`src/rtl/instr_encoder_loader_if.sv`:
```
// -----------------------------------------------------------------------------
// instr_encoder_loader_if
// Request handshake and instruction-memory write bus of instr_encoder_loader.
//   master : sequencer side, drives req_* and observes req_ready / imem_*
//   slave  : loader side, accepts req_* and drives req_ready / imem_*
// Signals:
//   req_valid/req_ready  request handshake
//   req_class            0 load,1 store,2 R,3 branch,4 I-ALU,5 jal,6 jalr,7 auipc
//   req_rd/rs1/rs2       register fields
//   req_funct3           funct3 field
//   req_funct7b5         instruction bit 30
//   req_imm              signed byte immediate (auipc: full upper value)
//   req_last             final instruction of the program
//   imem_we/addr/wdata   instruction-memory write port
// -----------------------------------------------------------------------------
interface instr_encoder_loader_if #(
    parameter int ADDR_W = 8
);
    logic              req_valid;
    logic              req_ready;
    logic [2:0]        req_class;
    logic [4:0]        req_rd;
    logic [4:0]        req_rs1;
    logic [4:0]        req_rs2;
    logic [2:0]        req_funct3;
    logic              req_funct7b5;
    logic [31:0]       req_imm;
    logic              req_last;
    logic              imem_we;
    logic [ADDR_W-1:0] imem_addr;
    logic [31:0]       imem_wdata;

    modport master (
        output req_valid, req_class, req_rd, req_rs1, req_rs2,
               req_funct3, req_funct7b5, req_imm, req_last,
        input  req_ready, imem_we, imem_addr, imem_wdata
    );

    modport slave (
        input  req_valid, req_class, req_rd, req_rs1, req_rs2,
               req_funct3, req_funct7b5, req_imm, req_last,
        output req_ready, imem_we, imem_addr, imem_wdata
    );
endinterface

```
`src/rtl/instr_encoder_loader.sv`:
```
// -----------------------------------------------------------------------------
// instr_encoder_loader
// Builds RV32I instruction words from field-level requests and writes them
// sequentially into instruction memory, with immediate range/alignment checks,
// address sequencing, end-of-program (done) and capacity (full) signalling.
// Ports:
//   clk        rising-edge clock
//   rst_n      asynchronous active-low reset
//   start      one-cycle pulse: clears address, count, done and full
//   bus        request handshake + imem write port (slave modport)
//   err        one-cycle pulse, request rejected
//   err_code   1 immediate out of range, 2 misaligned; held until next err
//   done       high after the req_last instruction has been written
//   full       high once 2**ADDR_W words have been written
//   word_count words written since start
// -----------------------------------------------------------------------------
module instr_encoder_loader #(
    parameter int ADDR_W = 8
) (
    input  logic                   clk,
    input  logic                   rst_n,
    input  logic                   start,
    instr_encoder_loader_if.slave  bus,
    output logic                   err,
    output logic [1:0]             err_code,
    output logic                   done,
    output logic                   full,
    output logic [ADDR_W:0]        word_count
);

    typedef enum logic [1:0] {
        ST_IDLE  = 2'd0,
        ST_WRITE = 2'd1,
        ST_DONE  = 2'd2
    } state_t;

    localparam logic [2:0] CLS_LOAD   = 3'd0;
    localparam logic [2:0] CLS_STORE  = 3'd1;
    localparam logic [2:0] CLS_R      = 3'd2;
    localparam logic [2:0] CLS_BRANCH = 3'd3;
    localparam logic [2:0] CLS_IALU   = 3'd4;
    localparam logic [2:0] CLS_JAL    = 3'd5;
    localparam logic [2:0] CLS_JALR   = 3'd6;
    localparam logic [2:0] CLS_AUIPC  = 3'd7;

    localparam logic [6:0] OP_LOAD   = 7'b0000011;
    localparam logic [6:0] OP_STORE  = 7'b0100011;
    localparam logic [6:0] OP_R      = 7'b0110011;
    localparam logic [6:0] OP_BRANCH = 7'b1100011;
    localparam logic [6:0] OP_IALU   = 7'b0010011;
    localparam logic [6:0] OP_JAL    = 7'b1101111;
    localparam logic [6:0] OP_JALR   = 7'b1100111;
    localparam logic [6:0] OP_AUIPC  = 7'b0010111;

    localparam logic [1:0] ERR_NONE     = 2'd0;
    localparam logic [1:0] ERR_RANGE    = 2'd1;
    localparam logic [1:0] ERR_MISALIGN = 2'd2;

    // Capacity as a word_count value (2**ADDR_W).
    localparam logic [ADDR_W:0] DEPTH_W = {1'b1, {ADDR_W{1'b0}}};

    // Signed inclusive range test used by every immediate check.
    function automatic logic in_range(input logic signed [31:0] v,
                                      input logic signed [31:0] lo,
                                      input logic signed [31:0] hi);
        return (v >= lo) && (v <= hi);
    endfunction

    state_t              state_r;
    state_t              state_nxt_s;
    logic                imem_we_r;
    logic [ADDR_W-1:0]   imem_addr_r;
    logic [31:0]         imem_wdata_r;
    logic                err_r;
    logic [1:0]          err_code_r;
    logic                done_r;
    logic                full_r;
    logic [ADDR_W:0]     word_count_r;
    logic                last_r;

    logic                req_ready_s;
    logic                accept_s;
    logic [31:0]         enc_word_s;
    logic [1:0]          enc_code_s;
    logic signed [31:0]  imm_s;
    logic [ADDR_W:0]     count_inc_s;

    assign imm_s       = $signed(bus.req_imm);
    assign req_ready_s = (state_r == ST_IDLE) && !full_r;
    // start blocks a same-cycle request from being taken.
    assign accept_s    = bus.req_valid && req_ready_s && !start;
    assign count_inc_s = word_count_r + (ADDR_W+1)'(1'b1);

    assign bus.req_ready  = req_ready_s;
    assign bus.imem_we    = imem_we_r;
    assign bus.imem_addr  = imem_addr_r;
    assign bus.imem_wdata = imem_wdata_r;
    assign err            = err_r;
    assign err_code       = err_code_r;
    assign done           = done_r;
    assign full           = full_r;
    assign word_count     = word_count_r;

    // Instruction encoder and immediate checker; range failure outranks misalignment.
    always_comb begin
        enc_word_s = 32'h0000_0000;
        enc_code_s = ERR_NONE;
        case (bus.req_class)
            CLS_LOAD: begin
                enc_word_s = {bus.req_imm[11:0], bus.req_rs1, bus.req_funct3,
                              bus.req_rd, OP_LOAD};
                if (!in_range(imm_s, -32'sd2048, 32'sd2047)) enc_code_s = ERR_RANGE;
                else                                         enc_code_s = ERR_NONE;
            end
            CLS_STORE: begin
                enc_word_s = {bus.req_imm[11:5], bus.req_rs2, bus.req_rs1,
                              bus.req_funct3, bus.req_imm[4:0], OP_STORE};
                if (!in_range(imm_s, -32'sd2048, 32'sd2047)) enc_code_s = ERR_RANGE;
                else                                         enc_code_s = ERR_NONE;
            end
            CLS_R: begin
                enc_word_s = {1'b0, bus.req_funct7b5, 5'b00000, bus.req_rs2,
                              bus.req_rs1, bus.req_funct3, bus.req_rd, OP_R};
            end
            CLS_BRANCH: begin
                enc_word_s = {bus.req_imm[12], bus.req_imm[10:5], bus.req_rs2,
                              bus.req_rs1, bus.req_funct3, bus.req_imm[4:1],
                              bus.req_imm[11], OP_BRANCH};
                if (!in_range(imm_s, -32'sd4096, 32'sd4094)) enc_code_s = ERR_RANGE;
                else if (bus.req_imm[0])                     enc_code_s = ERR_MISALIGN;
                else                                         enc_code_s = ERR_NONE;
            end
            CLS_IALU: begin
                // funct3 001/101 are shifts: 5-bit shamt, bit 30 selects arithmetic.
                if ((bus.req_funct3 == 3'b001) || (bus.req_funct3 == 3'b101)) begin
                    enc_word_s = {1'b0, bus.req_funct7b5, 5'b00000, bus.req_imm[4:0],
                                  bus.req_rs1, bus.req_funct3, bus.req_rd, OP_IALU};
                    if (bus.req_imm[31:5] != 27'd0) enc_code_s = ERR_RANGE;
                    else                            enc_code_s = ERR_NONE;
                end else begin
                    enc_word_s = {bus.req_imm[11:0], bus.req_rs1, bus.req_funct3,
                                  bus.req_rd, OP_IALU};
                    if (!in_range(imm_s, -32'sd2048, 32'sd2047)) enc_code_s = ERR_RANGE;
                    else                                         enc_code_s = ERR_NONE;
                end
            end
            CLS_JAL: begin
                enc_word_s = {bus.req_imm[20], bus.req_imm[10:1], bus.req_imm[11],
                              bus.req_imm[19:12], bus.req_rd, OP_JAL};
                if (!in_range(imm_s, -32'sd1048576, 32'sd1048574)) enc_code_s = ERR_RANGE;
                else if (bus.req_imm[0])                           enc_code_s = ERR_MISALIGN;
                else                                               enc_code_s = ERR_NONE;
            end
            CLS_JALR: begin
                enc_word_s = {bus.req_imm[11:0], bus.req_rs1, 3'b000,
                              bus.req_rd, OP_JALR};
                if (!in_range(imm_s, -32'sd2048, 32'sd2047)) enc_code_s = ERR_RANGE;
                else                                         enc_code_s = ERR_NONE;
            end
            CLS_AUIPC: begin
                enc_word_s = {bus.req_imm[31:12], bus.req_rd, OP_AUIPC};
                if (bus.req_imm[11:0] != 12'h000) enc_code_s = ERR_MISALIGN;
                else                              enc_code_s = ERR_NONE;
            end
            default: begin
                enc_word_s = 32'h0000_0000;
                enc_code_s = ERR_NONE;
            end
        endcase
    end

    // FSM state register.
    always_ff @(posedge clk or negedge rst_n) begin
        if (!rst_n) state_r <= ST_IDLE;
        else        state_r <= state_nxt_s;
    end

    // FSM next-state logic; start returns to IDLE from any state.
    always_comb begin
        state_nxt_s = state_r;
        if (start) begin
            state_nxt_s = ST_IDLE;
        end else begin
            case (state_r)
                ST_IDLE: begin
                    if (accept_s && (enc_code_s == ERR_NONE)) state_nxt_s = ST_WRITE;
                    else                                      state_nxt_s = ST_IDLE;
                end
                ST_WRITE: begin
                    if (last_r) state_nxt_s = ST_DONE;
                    else        state_nxt_s = ST_IDLE;
                end
                ST_DONE:  state_nxt_s = ST_DONE;
                default:  state_nxt_s = ST_IDLE;
            endcase
        end
    end

    // Datapath: capture encoded word, write strobe, error report, address/count/status.
    always_ff @(posedge clk or negedge rst_n) begin
        if (!rst_n) begin
            imem_we_r    <= 1'b0;
            imem_addr_r  <= '0;
            imem_wdata_r <= 32'h0000_0000;
            err_r        <= 1'b0;
            err_code_r   <= ERR_NONE;
            done_r       <= 1'b0;
            full_r       <= 1'b0;
            word_count_r <= '0;
            last_r       <= 1'b0;
        end else if (start) begin
            // A write in flight still saw imem_we this cycle; its increment is dropped.
            imem_we_r    <= 1'b0;
            imem_addr_r  <= '0;
            err_r        <= 1'b0;
            done_r       <= 1'b0;
            full_r       <= 1'b0;
            word_count_r <= '0;
        end else begin
            imem_we_r <= 1'b0;
            err_r     <= 1'b0;
            if (accept_s) begin
                if (enc_code_s != ERR_NONE) begin
                    err_r      <= 1'b1;
                    err_code_r <= enc_code_s;
                end else begin
                    imem_wdata_r <= enc_word_s;
                    imem_we_r    <= 1'b1;
                    last_r       <= bus.req_last;
                end
            end
            if (state_r == ST_WRITE) begin
                imem_addr_r  <= imem_addr_r + ADDR_W'(1'b1);
                word_count_r <= count_inc_s;
                if (count_inc_s == DEPTH_W) full_r <= 1'b1;
                if (last_r)                 done_r <= 1'b1;
            end
        end
    end

endmodule
```
`src/flat_wrapper.sv`:
```
// flat-port wrapper written by rule: the top's interface ports become plain ports
module instr_encoder_loader_flat 
#(
    parameter int ADDR_W = 8
)
  (clk, rst_n, start, err, err_code, done, full, word_count, bus_req_valid, bus_req_class, bus_req_rd, bus_req_rs1, bus_req_rs2, bus_req_funct3, bus_req_funct7b5, bus_req_imm, bus_req_last, bus_req_ready, bus_imem_we, bus_imem_addr, bus_imem_wdata);
  instr_encoder_loader_if #(.ADDR_W(ADDR_W)) bus_i ();
  input  logic clk;
  input  logic rst_n;
  input  logic start;
  output logic err;
  output logic [1:0] err_code;
  output logic done;
  output logic full;
  output logic [ADDR_W:0] word_count;
  input wire logic [$bits(bus_i.req_valid)-1:0] bus_req_valid;
  input wire logic [$bits(bus_i.req_class)-1:0] bus_req_class;
  input wire logic [$bits(bus_i.req_rd)-1:0] bus_req_rd;
  input wire logic [$bits(bus_i.req_rs1)-1:0] bus_req_rs1;
  input wire logic [$bits(bus_i.req_rs2)-1:0] bus_req_rs2;
  input wire logic [$bits(bus_i.req_funct3)-1:0] bus_req_funct3;
  input wire logic [$bits(bus_i.req_funct7b5)-1:0] bus_req_funct7b5;
  input wire logic [$bits(bus_i.req_imm)-1:0] bus_req_imm;
  input wire logic [$bits(bus_i.req_last)-1:0] bus_req_last;
  output wire logic [$bits(bus_i.req_ready)-1:0] bus_req_ready;
  output wire logic [$bits(bus_i.imem_we)-1:0] bus_imem_we;
  output wire logic [$bits(bus_i.imem_addr)-1:0] bus_imem_addr;
  output wire logic [$bits(bus_i.imem_wdata)-1:0] bus_imem_wdata;
  assign bus_i.req_valid = bus_req_valid;
  assign bus_i.req_class = bus_req_class;
  assign bus_i.req_rd = bus_req_rd;
  assign bus_i.req_rs1 = bus_req_rs1;
  assign bus_i.req_rs2 = bus_req_rs2;
  assign bus_i.req_funct3 = bus_req_funct3;
  assign bus_i.req_funct7b5 = bus_req_funct7b5;
  assign bus_i.req_imm = bus_req_imm;
  assign bus_i.req_last = bus_req_last;
  assign bus_req_ready = bus_i.req_ready;
  assign bus_imem_we = bus_i.imem_we;
  assign bus_imem_addr = bus_i.imem_addr;
  assign bus_imem_wdata = bus_i.imem_wdata;
  instr_encoder_loader #(.ADDR_W(ADDR_W)) u_core (.clk(clk), .rst_n(rst_n), .start(start), .bus(bus_i), .err(err), .err_code(err_code), .done(done), .full(full), .word_count(word_count));
endmodule
```
`config.mk`:
```
export PLATFORM = ihp-sg13g2
export DESIGN_NAME = instr_encoder_loader_flat
export DESIGN_NICKNAME = d
export VERILOG_FILES = /design/src/rtl/instr_encoder_loader_if.sv /design/src/rtl/instr_encoder_loader.sv /design/src/flat_wrapper.sv
export SDC_FILE = /design/constraint.sdc
export NUM_CORES = 1
export LEC_CHECK = 0
export ABC_AREA = 1
export BUFFER_PORTS_ARGS = -buffer_cell sg13g2_buf_2
export CORE_ASPECT_RATIO = 0.5
export CORE_MARGIN = 20
export CORE_UTILIZATION = 35
export DETAILED_ROUTE_END_ITERATION = 12
export HOLD_SLACK_MARGIN = 0.08
export PLACE_DENSITY = 0.57
export RECOVER_POWER = 50
export SLEW_MARGIN = 40
export SYNTH_ARGS = -nofsm -noshare
export SYNTH_HDL_FRONTEND = slang
export SYNTH_SLANG_ARGS = --single-unit
```
`constraint.sdc`:
```
create_clock -name clk -period 1.6 [get_ports clk]
set_input_delay 0.08 -clock clk [delete_from_list [all_inputs] [get_ports clk]]
set_output_delay 0.08 -clock clk [all_outputs]
set_load 0.02 [all_outputs]
```
Word level (Yosys, flattened, before mapping):

Cells that the tools add are included.

* equal/unequal tests: 12
* add/subtract/negate cells: 2
* reductions and logical operators: 24
* bitwise logic cells: 2
* order comparisons: 6
* mux-type cells: 30

Operator list (number)
* case mux 32 bit (8 select lines): 1
* greater-or-equal comparator 32 x 12 -> 1 bit, second input constant: 1
* greater-or-equal comparator 32 x 13 -> 1 bit, second input constant: 1
* greater-or-equal comparator 32 x 21 -> 1 bit, second input constant: 1
* <= comparator 32 x 12 -> 1 bit, second input constant: 1
* <= comparator 32 x 13 -> 1 bit, second input constant: 1
* <= comparator 32 x 21 -> 1 bit, second input constant: 1
* two-way mux 32 bit: 1
* nonzero test 27 bit: 1
* two-way mux 9 bit: 2
* two-way mux 8 bit: 2
* equality test 3 bit, second input constant: 5
* two-way mux 1 bit: 15
* two-way mux 2 bit: 7
* nonzero test 12 bit: 1
* case mux 2 bit (5 select lines): 1
* adder 9 x 1 -> 9 bit, second input constant: 1
* equality test 9 bit, second input constant: 1
* adder 8 x 1 -> 8 bit, second input constant: 1
* nonzero test 2 bit: 4
* logical AND 1 bit: 7
* equality test 3 x 1 -> 1 bit, second input constant: 2
* equality test 3 x 2 -> 1 bit, second input constant: 2
* case mux 2 bit (3 select lines): 1
* 10 further kinds: 15

* bits of input ports: 59
* register bits after elaboration: 58

Longest topological paths before layout:

Gate-level depths: netlist of run 1.

* depth after elaboration: 10
* gate-level depth with buffers: 16

Worst setup path before layout of run 1:

No wires, ideal clock.

* path type: reg2reg
* from: register u_core.state_r[0]
* to: register u_core.full_r (netlist: u_core.full)
* stages on the path, launching flop included: 17
* arrival: 1.254 ns
* path buffers: 0
* path slack: 0.219 ns
* setup time: 0.126 ns
* path through: dfrbpq_1 > inv_1 > nor2_2 > nand2_1 > inv_1 > nand2_1 > inv_1 > nand2_1 > inv_1 > nand2_1 > nor2b_1 > nand2_1 > nor2b_1 > nand2_1 > inv_1 > nand2b_1 > a21oi_1

* longest elaborated chain between the ends: 3

RTL lines
* from (decl): RTL line instr_encoder_loader.sv:69 `state_t state_r;`
* from (signal assigned): RTL line instr_encoder_loader.sv:175 `else state_r <= state_nxt_s;`
* equality test 2 x 1 -> 1 bit: RTL line instr_encoder_loader.sv:232 `if (state_r == ST_WRITE) begin`
* nonzero test 2 bit (no source line)
* AND reduction 2 bit (no source line)
* to (signal assigned): RTL line instr_encoder_loader.sv:208 `full_r <= 1'b0;`
* to (signal assigned): RTL line instr_encoder_loader.sv:217 `full_r <= 1'b0;`
* to (signal assigned): RTL line instr_encoder_loader.sv:235 `if (count_inc_s == DEPTH_W) full_r <= 1'b1;`
* to (decl): RTL line instr_encoder_loader.sv:77 `logic full_r;`

No other way between the ends.
A chain may end at the register's enable or synchronous reset.

Worst setup path after layout of run 1:

* from: register u_core.state_r[0]
* to: register u_core.imem_addr_r[7] (netlist: u_core.bus.imem_addr[7])

* longest elaborated chain between the ends: 2

RTL lines
* equality test 2 x 1 -> 1 bit: RTL line instr_encoder_loader.sv:232
* nonzero test 2 bit (no source line)
* to (signal assigned): RTL line instr_encoder_loader.sv:233 `imem_addr_r <= imem_addr_r + ADDR_W'(1'b1);`
* to (decl): RTL line instr_encoder_loader.sv:72 `logic [ADDR_W-1:0] imem_addr_r;`

No other way between the ends.

==> metrics.txt, run 1 <==
prevailing post-synth register cell dfrbpq_1; DR vias/cell 5.38; clock tree sinks 56; xor/xnor cell area share of the yosys netlist 0; skew final just under 0.002 ns; first-pass GRT wire length between 20000 and 25000 µm; Metal4 routed WL ~97 µm; final core area utilization 0.458; CTS root buffer buf_8; buffer and inverter count on the worst path 7; Setup violations, final 0; Initial Util 0.368; leakage power between 500 and 600 nW; gr ovfl total 0; floorplan row count 23; clock slew at reported path FFs ~0.030 ns; Post-Syn Area 5800 µm²; io pins roughly 120; final wirelength around 15000 µm; Die Height about 130 µm; post-route cell area around 7200 µm²; critical path required time around 1.7 ns; post-synth cell types 23; CP peak stage delay roughly 0.20 ns; CP max stage cell dfrbpq_1; Crit path arrival time about 1.5 ns; register area share after synthesis 0.473; max-fanout violation count 0; top post-synthesis cells by area dfrbpq_1 (47%), nand2_1 (17%), nand3_1 (7.0%); DR iter-0 viols ~160; Worst Hold Class in -> reg; Final Hold Viols 0; TritonCTS buffer count 9; full die area slightly below 30000 µm²; post-synth top area cell dfrbpq_1; largest family of logic cells by synthesized area simple AND/OR/NAND/NOR gates; worst-path maximum fanout 4; WL/cell about 25 µm; Max Freq around 0.71 GHz; max_cap viols 0; placeable core area 15800 µm²; area of the multi-input gates 2740 µm²; Fin Hold WS 0.106 ns; worst-margin pin slew ~0.27 ns; GP Congestion about 0.52; detailed placement HPWL 12500 µm; vias in the first global route about 3400; period utilization 0.885; clk buf depth 2; most frequent cell after synthesis nand2_1; Crit. End Element register; die width between 200 and 250 µm; Area after DPL between 7000 and 8000 µm²; # port buffers 114; P&R area growth vs syn 24.4%; Tmin final roughly 1.4 ns; largest net degree at the start of global routing 9; post-synthesis compound-gate area fraction 0.0600; critical-path cell list inv_1 -> nor2_2 -> buf_2 -> nand2_1 -> inv_1 -> nand2_1 -> inv_1 -> nand2_1 -> inv_1 -> nand2_1 -> inv_1 -> nand2_1 -> inv_1 -> nand2_1 -> nor2b_2 -> nor2_1 -> nor3_1; CTS tree built; nets roughly 650; crit path launch type register; status complete, no violations; Antenna Nets Post-Route 0; # diodes 0; wire length on Metal2 approximately 8200 µm; Pwr Density roughly 500 nW/µm²; critical path class reg -> reg; mux share of post-synthesis cell area 0.0156; post-synthesis simple-gate area fraction 0.395; Slew Limit Fails 0; Worst slew margin 0.891; VDD IR max 9300 µV; initial antenna violation count 0; routed wl Metal3 6460 µm; Pre-antenna DRT Iters 4; crit-path leading delay family simple AND/OR/NAND/NOR gates; Yosys top cell area share 0.473; Worst-Skew Late Latency approximately 0.18 ns; H-tree levels 3; list of most frequent post-synthesis cells nand2_1 (136), dfrbpq_1 (56), nor2_1 (54), nand3_1 (45), inv_1 (41); GRT Total Usage 0.0680; Vias between 3000 and 4000; Yosys reg bits 56; Fillers approximately 1000; Mapped Nets 498; Storage cell area around 2700 µm²; Synth warnings 1; share of layout cells above drive strength 1 0.159; synthesized area per cell 13.2 µm²; drt drc 0; Mapped Cells 439; Well Taps 0
## cell usage in the layout (no fill, tap or decap)
cell type      synthesis  final
nor2_2                 2      2
inv_1                 41     41
mux2_1                 5      5
nand2_2                2      3
dlygate4sd3_1          0      1
nor4_1                 2      2
buf_1                  9     78
nor2b_2                0      2
a21o_1                 1      1
nand2b_1               7      7
a21oi_1               13     13
nand4_1                3      3
nor3_2                 1      1
nand3b_1               2      2
nor2b_1               10      8
nor3_1                20     20
nor2_1                54     54
nand2_1              136    135
buf_8                  0     10
o21ai_1               18     18
and2_1                 2      2
a22oi_1                5      5
buf_2                  4     76
dfrbpq_1              56     56
and3_1                 1      1
nand3_1               45     45
## worst paths after layout
path,start,endpoint,slack [ns],depth (start not counted)
max in group asynchronous,rst_n,u_core.bus.imem_wdata[18],0.86,3
worst min-delay path,bus_req_last,u_core.last_r,0.11,3
worst min register to register,u_core.bus.imem_wdata[16],u_core.bus.imem_wdata[16],0.28,2
worst max-delay path,u_core.state_r[0],u_core.bus.imem_addr[7],0.18,17
min in group asynchronous,rst_n,u_core.bus.imem_addr[2],0.21,1
worst max register to register,u_core.state_r[0],u_core.bus.imem_addr[7],0.18,17
## cell families after synthesis
group	count (synthesis)
simple gates	287
flops	56
buf+inv	54
compound gates	37
mux	5
## state kept, by name, indices dropped and copies added, names as in the netlist
signal	flops
u_core.done	1
u_core.err_code	2
u_core.bus.imem_addr	8
u_core.word_count	9
u_core.last_r	1
u_core.full	1
u_core.bus.imem_wdata	31
u_core.state_r	2
u_core.err	1
## layout make-up
| type | count | share of cell area |
|---|---|---|
| clock buffers | 9 | 0.0294 |
| inverters | 41 | 0.0309 |
| multi-input cells | 329 | 0.380 |
| flip-flops and latches | 56 | 0.380 |
| repair buffers | 156 | 0.179 |
## tightest hold or removal path: stages
cell     delay (ns)
buf_2          0.06
nand3_1        0.06
nand2_1        0.05
## stage by stage
| stage | setup WS, ns | TNS [ns] | cells | power, mW |
|---|---|---|---|---|
| floorplan | 0.219 | 0 | 439 | 2.59 |
| global placement | 0.0934 | 0 | 580 | 2.94 |
| detailed placement | 0.0326 | 0 | 580 | 2.94 |
| CTS | 0.151 | 0 | 590 | 3.70 |
| global route | -0.00486 | -0.00955 | 591 | 3.78 |
| finish | 0.183 | 0 | 591 | 3.62 |
## repair_timing
| action | 4_1_cts | 5_1_grt |
|---|---|---|
| setup buffers | 0 | 1 |
| resized for setup | 0 | 4 |
| setup endpoints to repair | 0 | 3 |
| endpoints found under the hold margin | 4 | 0 |
| hold buffers | 1 | 0 |
## report_power, final
part	internal, mW	switching, mW	total [mW]
logic	0.222	0.394	0.616
clock network	0.414	0.335	0.750
registers	2.18	0.0667	2.25
total	2.82	0.796	3.62
## metal layers
metal,global-route usage,part of all wire
Metal5,0,0
Metal4,0,0.0066
Metal3,0.112,0.44
Metal2,0.166,0.56
(Power assumes the default switching activity.)
==> run 2, diff against run 1 <==
--- a/config.mk
+++ b/config.mk
@@ -10,8 +10,10 @@
 export CORE_ASPECT_RATIO = 0.5
 export CORE_MARGIN = 20
 export CORE_UTILIZATION = 35
+export CTS_BUF_LIST = sg13g2_buf_4
 export DETAILED_ROUTE_END_ITERATION = 12
 export HOLD_SLACK_MARGIN = 0.08
+export MAX_ROUTING_LAYER = Metal4
 export PLACE_DENSITY = 0.57
 export RECOVER_POWER = 50
 export SLEW_MARGIN = 40
==> run 2 against run 1 <==
Compared with the run above: die area unchanged; total power down 7.2%; critical path depth unchanged; maximum frequency down 0.56%; clock-buffer cell count unchanged; via count up 0.69%; non-clock buffer count up 1; sequential cell count unchanged; largest cell class unchanged; largest power group unchanged.
==> metrics.txt, run 2 (synthesized netlist as in run 1, its figures left out) <==
CTS root buffer buf_4; Worst-Skew Late Latency 0.24 ns (+0.06 ns); Final Hold Viols 0 (unchanged); drt drc 0 (unchanged); largest net degree at the start of global routing 9 (unchanged); # port buffers 114 (unchanged); max_cap viols 0 (unchanged); detailed placement HPWL 12500 µm (unchanged); skew final 0.00506 ns (+0.00312 ns); Antenna Nets Post-Route 0 (unchanged); WL/cell 24.8 µm (-0.94%); status complete, no violations; worst-path maximum fanout 4 (unchanged); critical-path cell list inv_1 -> nor2_2 -> buf_1 -> nand2_1 -> inv_1 -> nand2_1 -> inv_1 -> nand2_1 -> inv_1 -> nand2_1 -> inv_1 -> nand2_1 -> inv_1 -> nand2_1 -> nor2b_2 -> nor2_1 -> nor3_1; vias in the first global route 3395 (+1.3%); clock slew at reported path FFs 0.05 ns (+0.02 ns); CP max stage cell dfrbpq_2; crit-path leading delay family simple AND/OR/NAND/NOR gates; Setup violations, final 0 (unchanged); DP Worst Slack 0.0326 ns (unchanged); Die Height 131 µm (unchanged); final wirelength 14700 µm (-0.77%); Well Taps 0 (unchanged); most frequent cells in the layout nand2_1 (135), buf_1 (91), buf_2 (62), dfrbpq_1 (55), nor2_1 (54); setup bufs post-CTS 0 (unchanged); buffer and inverter count on the worst path 7 (unchanged); Crit. End Element register; full die area 29100 µm² (unchanged); Max Freq 0.702 GHz (-0.56%); nets 653 (+0.15%); VDD IR max 5990 µV (-36%); clk buf depth 2 (unchanged); Fillers 1031 (+0.29%); H-tree levels 3 (unchanged); io pins 115 (unchanged); final setup TNS 0 ns (unchanged); Slew Limit Fails 0 (unchanged); period utilization 0.890 (+0.00499); post-route cell area 7140 µm² (-1.1%); worst-margin pin slew 0.271 ns (-0.000995 ns); Worst Hold Class in -> reg; floorplan row count 23 (unchanged); Area after DPL 7050 µm² (unchanged); leakage power 556 nW (+0.34%); GP Congestion 0.651 (+24%); Vias 3199 (+0.69%); Crit path arrival time 1.53 ns (+0.06 ns); placeable core area 15800 µm² (unchanged); GRT Total Usage 0.0936 (+0.0256); CTS tree built; RSZ-0062 raised after global routing false; CP peak stage delay 0.20 ns (about the same); crit path launch type register; Worst slew margin 0.892 (about the same); Initial Util 0.368 (unchanged); Tmin final 1.42 ns (+0.00798 ns); Pwr Density 470 nW/µm² (-6.2%); P&R area growth vs syn 23.1%; share of layout cells above drive strength 1 0.137 (-0.0222); initial antenna violation count 0 (unchanged); DR iter-0 viols 181 (+17%); TritonCTS buffer count 9 (unchanged); commonest non-fill, non-tap cell in the layout nand2_1; clock tree sinks 56 (unchanged); max-fanout violation count 0 (unchanged); critical path required time 1.71 ns (+0.06 ns); DR vias/cell 5.40 (+0.52%); # diodes 0 (unchanged); first-pass GRT wire length 22600 µm (about the same); Pre-antenna DRT Iters 4 (unchanged); Final WS setup 0.175 ns (-0.00798 ns); gr ovfl total 0 (unchanged); die width 222 µm (unchanged); Largest register FFs 31 (unchanged); critical path class reg -> reg; Power, Total 3.36 mW (-7.2%)
-- run 2: cell count changes in the layout (fill, tap and decap cells not counted) --
cell,before,now
dlygate4sd3_1,1,3
buf_2,76,62
dfrbpq_2,0,1
buf_4,0,9
buf_1,78,91
buf_8,10,1
dfrbpq_1,56,55
-- run 2: final timing paths --
check	from	cells after the start	to	slack, ns
max	u_core.state_r[0]	17	u_core.bus.imem_addr[7]	0.18
min in group asynchronous	rst_n	2	u_core.bus.imem_addr[2]	0.50
max in group asynchronous	rst_n	4	u_core.bus.imem_wdata[18]	0.60
min	bus_req_funct3[2]	5	u_core.bus.imem_wdata[14]	0.12
min reg2reg	u_core.bus.imem_wdata[25]	2	u_core.bus.imem_wdata[25]	0.29
max reg2reg	u_core.state_r[0]	17	u_core.bus.imem_addr[7]	0.18
-- run 2: worst register-to-register path, stage delays in order (launching register included) --
cell and delay [ns]:
dfrbpq_2 0.20, inv_1 0.05, nor2_2 0.10, buf_1 0.10, nand2_1 0.05, inv_1 0.06
nand2_1 0.05, inv_1 0.06, nand2_1 0.06, inv_1 0.06, nand2_1 0.05, inv_1 0.06
nand2_1 0.05, inv_1 0.06, nand2_1 0.08, nor2b_2 0.08, nor2_1 0.05, nor3_1 0.08
-- run 2: final cells by class --
type | instances | area (µm²) | area share
clock buffers | 9 | 131 | 0.0183
inverters | 41 | 223 | 0.0313
multi-input cells | 329 | 2740 | 0.384
flip-flops and latches | 56 | 2750 | 0.385
repair buffers | 157 | 1300 | 0.181
-- run 2: timing repair --
action | 4_1_cts | 5_1_grt
hold buffers | 3 | 0
endpoints found under the setup margin | 0 | 3
endpoints found under the hold margin | 8 | 0
gates resized for setup | 0 | 4
-- run 2: metal layers --
| layer | share of wire | vias up | wire length, µm | GRT usage |
|---|---|---|---|---|
| Metal1 | - | 1767 | - | - |
| Metal5 | 0 | - | 0 | - |
| Metal4 | 0.010 | 0 | 151 | 0.000151 |
| Metal3 | 0.44 | 32 | 6470 | 0.111 |
| Metal2 | 0.55 | 1400 | 8050 | 0.164 |
-- run 2: report_power, final --
part | switching [mW] | total [mW] | internal [mW]
logic | 0.393 | 0.613 | 0.220
registers | 0.0672 | 2.24 | 2.18
clock network | 0.292 | 0.500 | 0.208
total | 0.752 | 3.36 | 2.60
-- run 2: through the flow --
stage / util / instances / hold WS (ns)
after global placement: 0.447 / 580 / 0.257
after CTS: 0.458 / 592 / 0.106
after global routing: 0.452 / 592 / 0.106
after detailed placement: 0.447 / 580 / 0.263
after floorplan: - / 439 / 0.177
final: 0.452 / 592 / 0.120
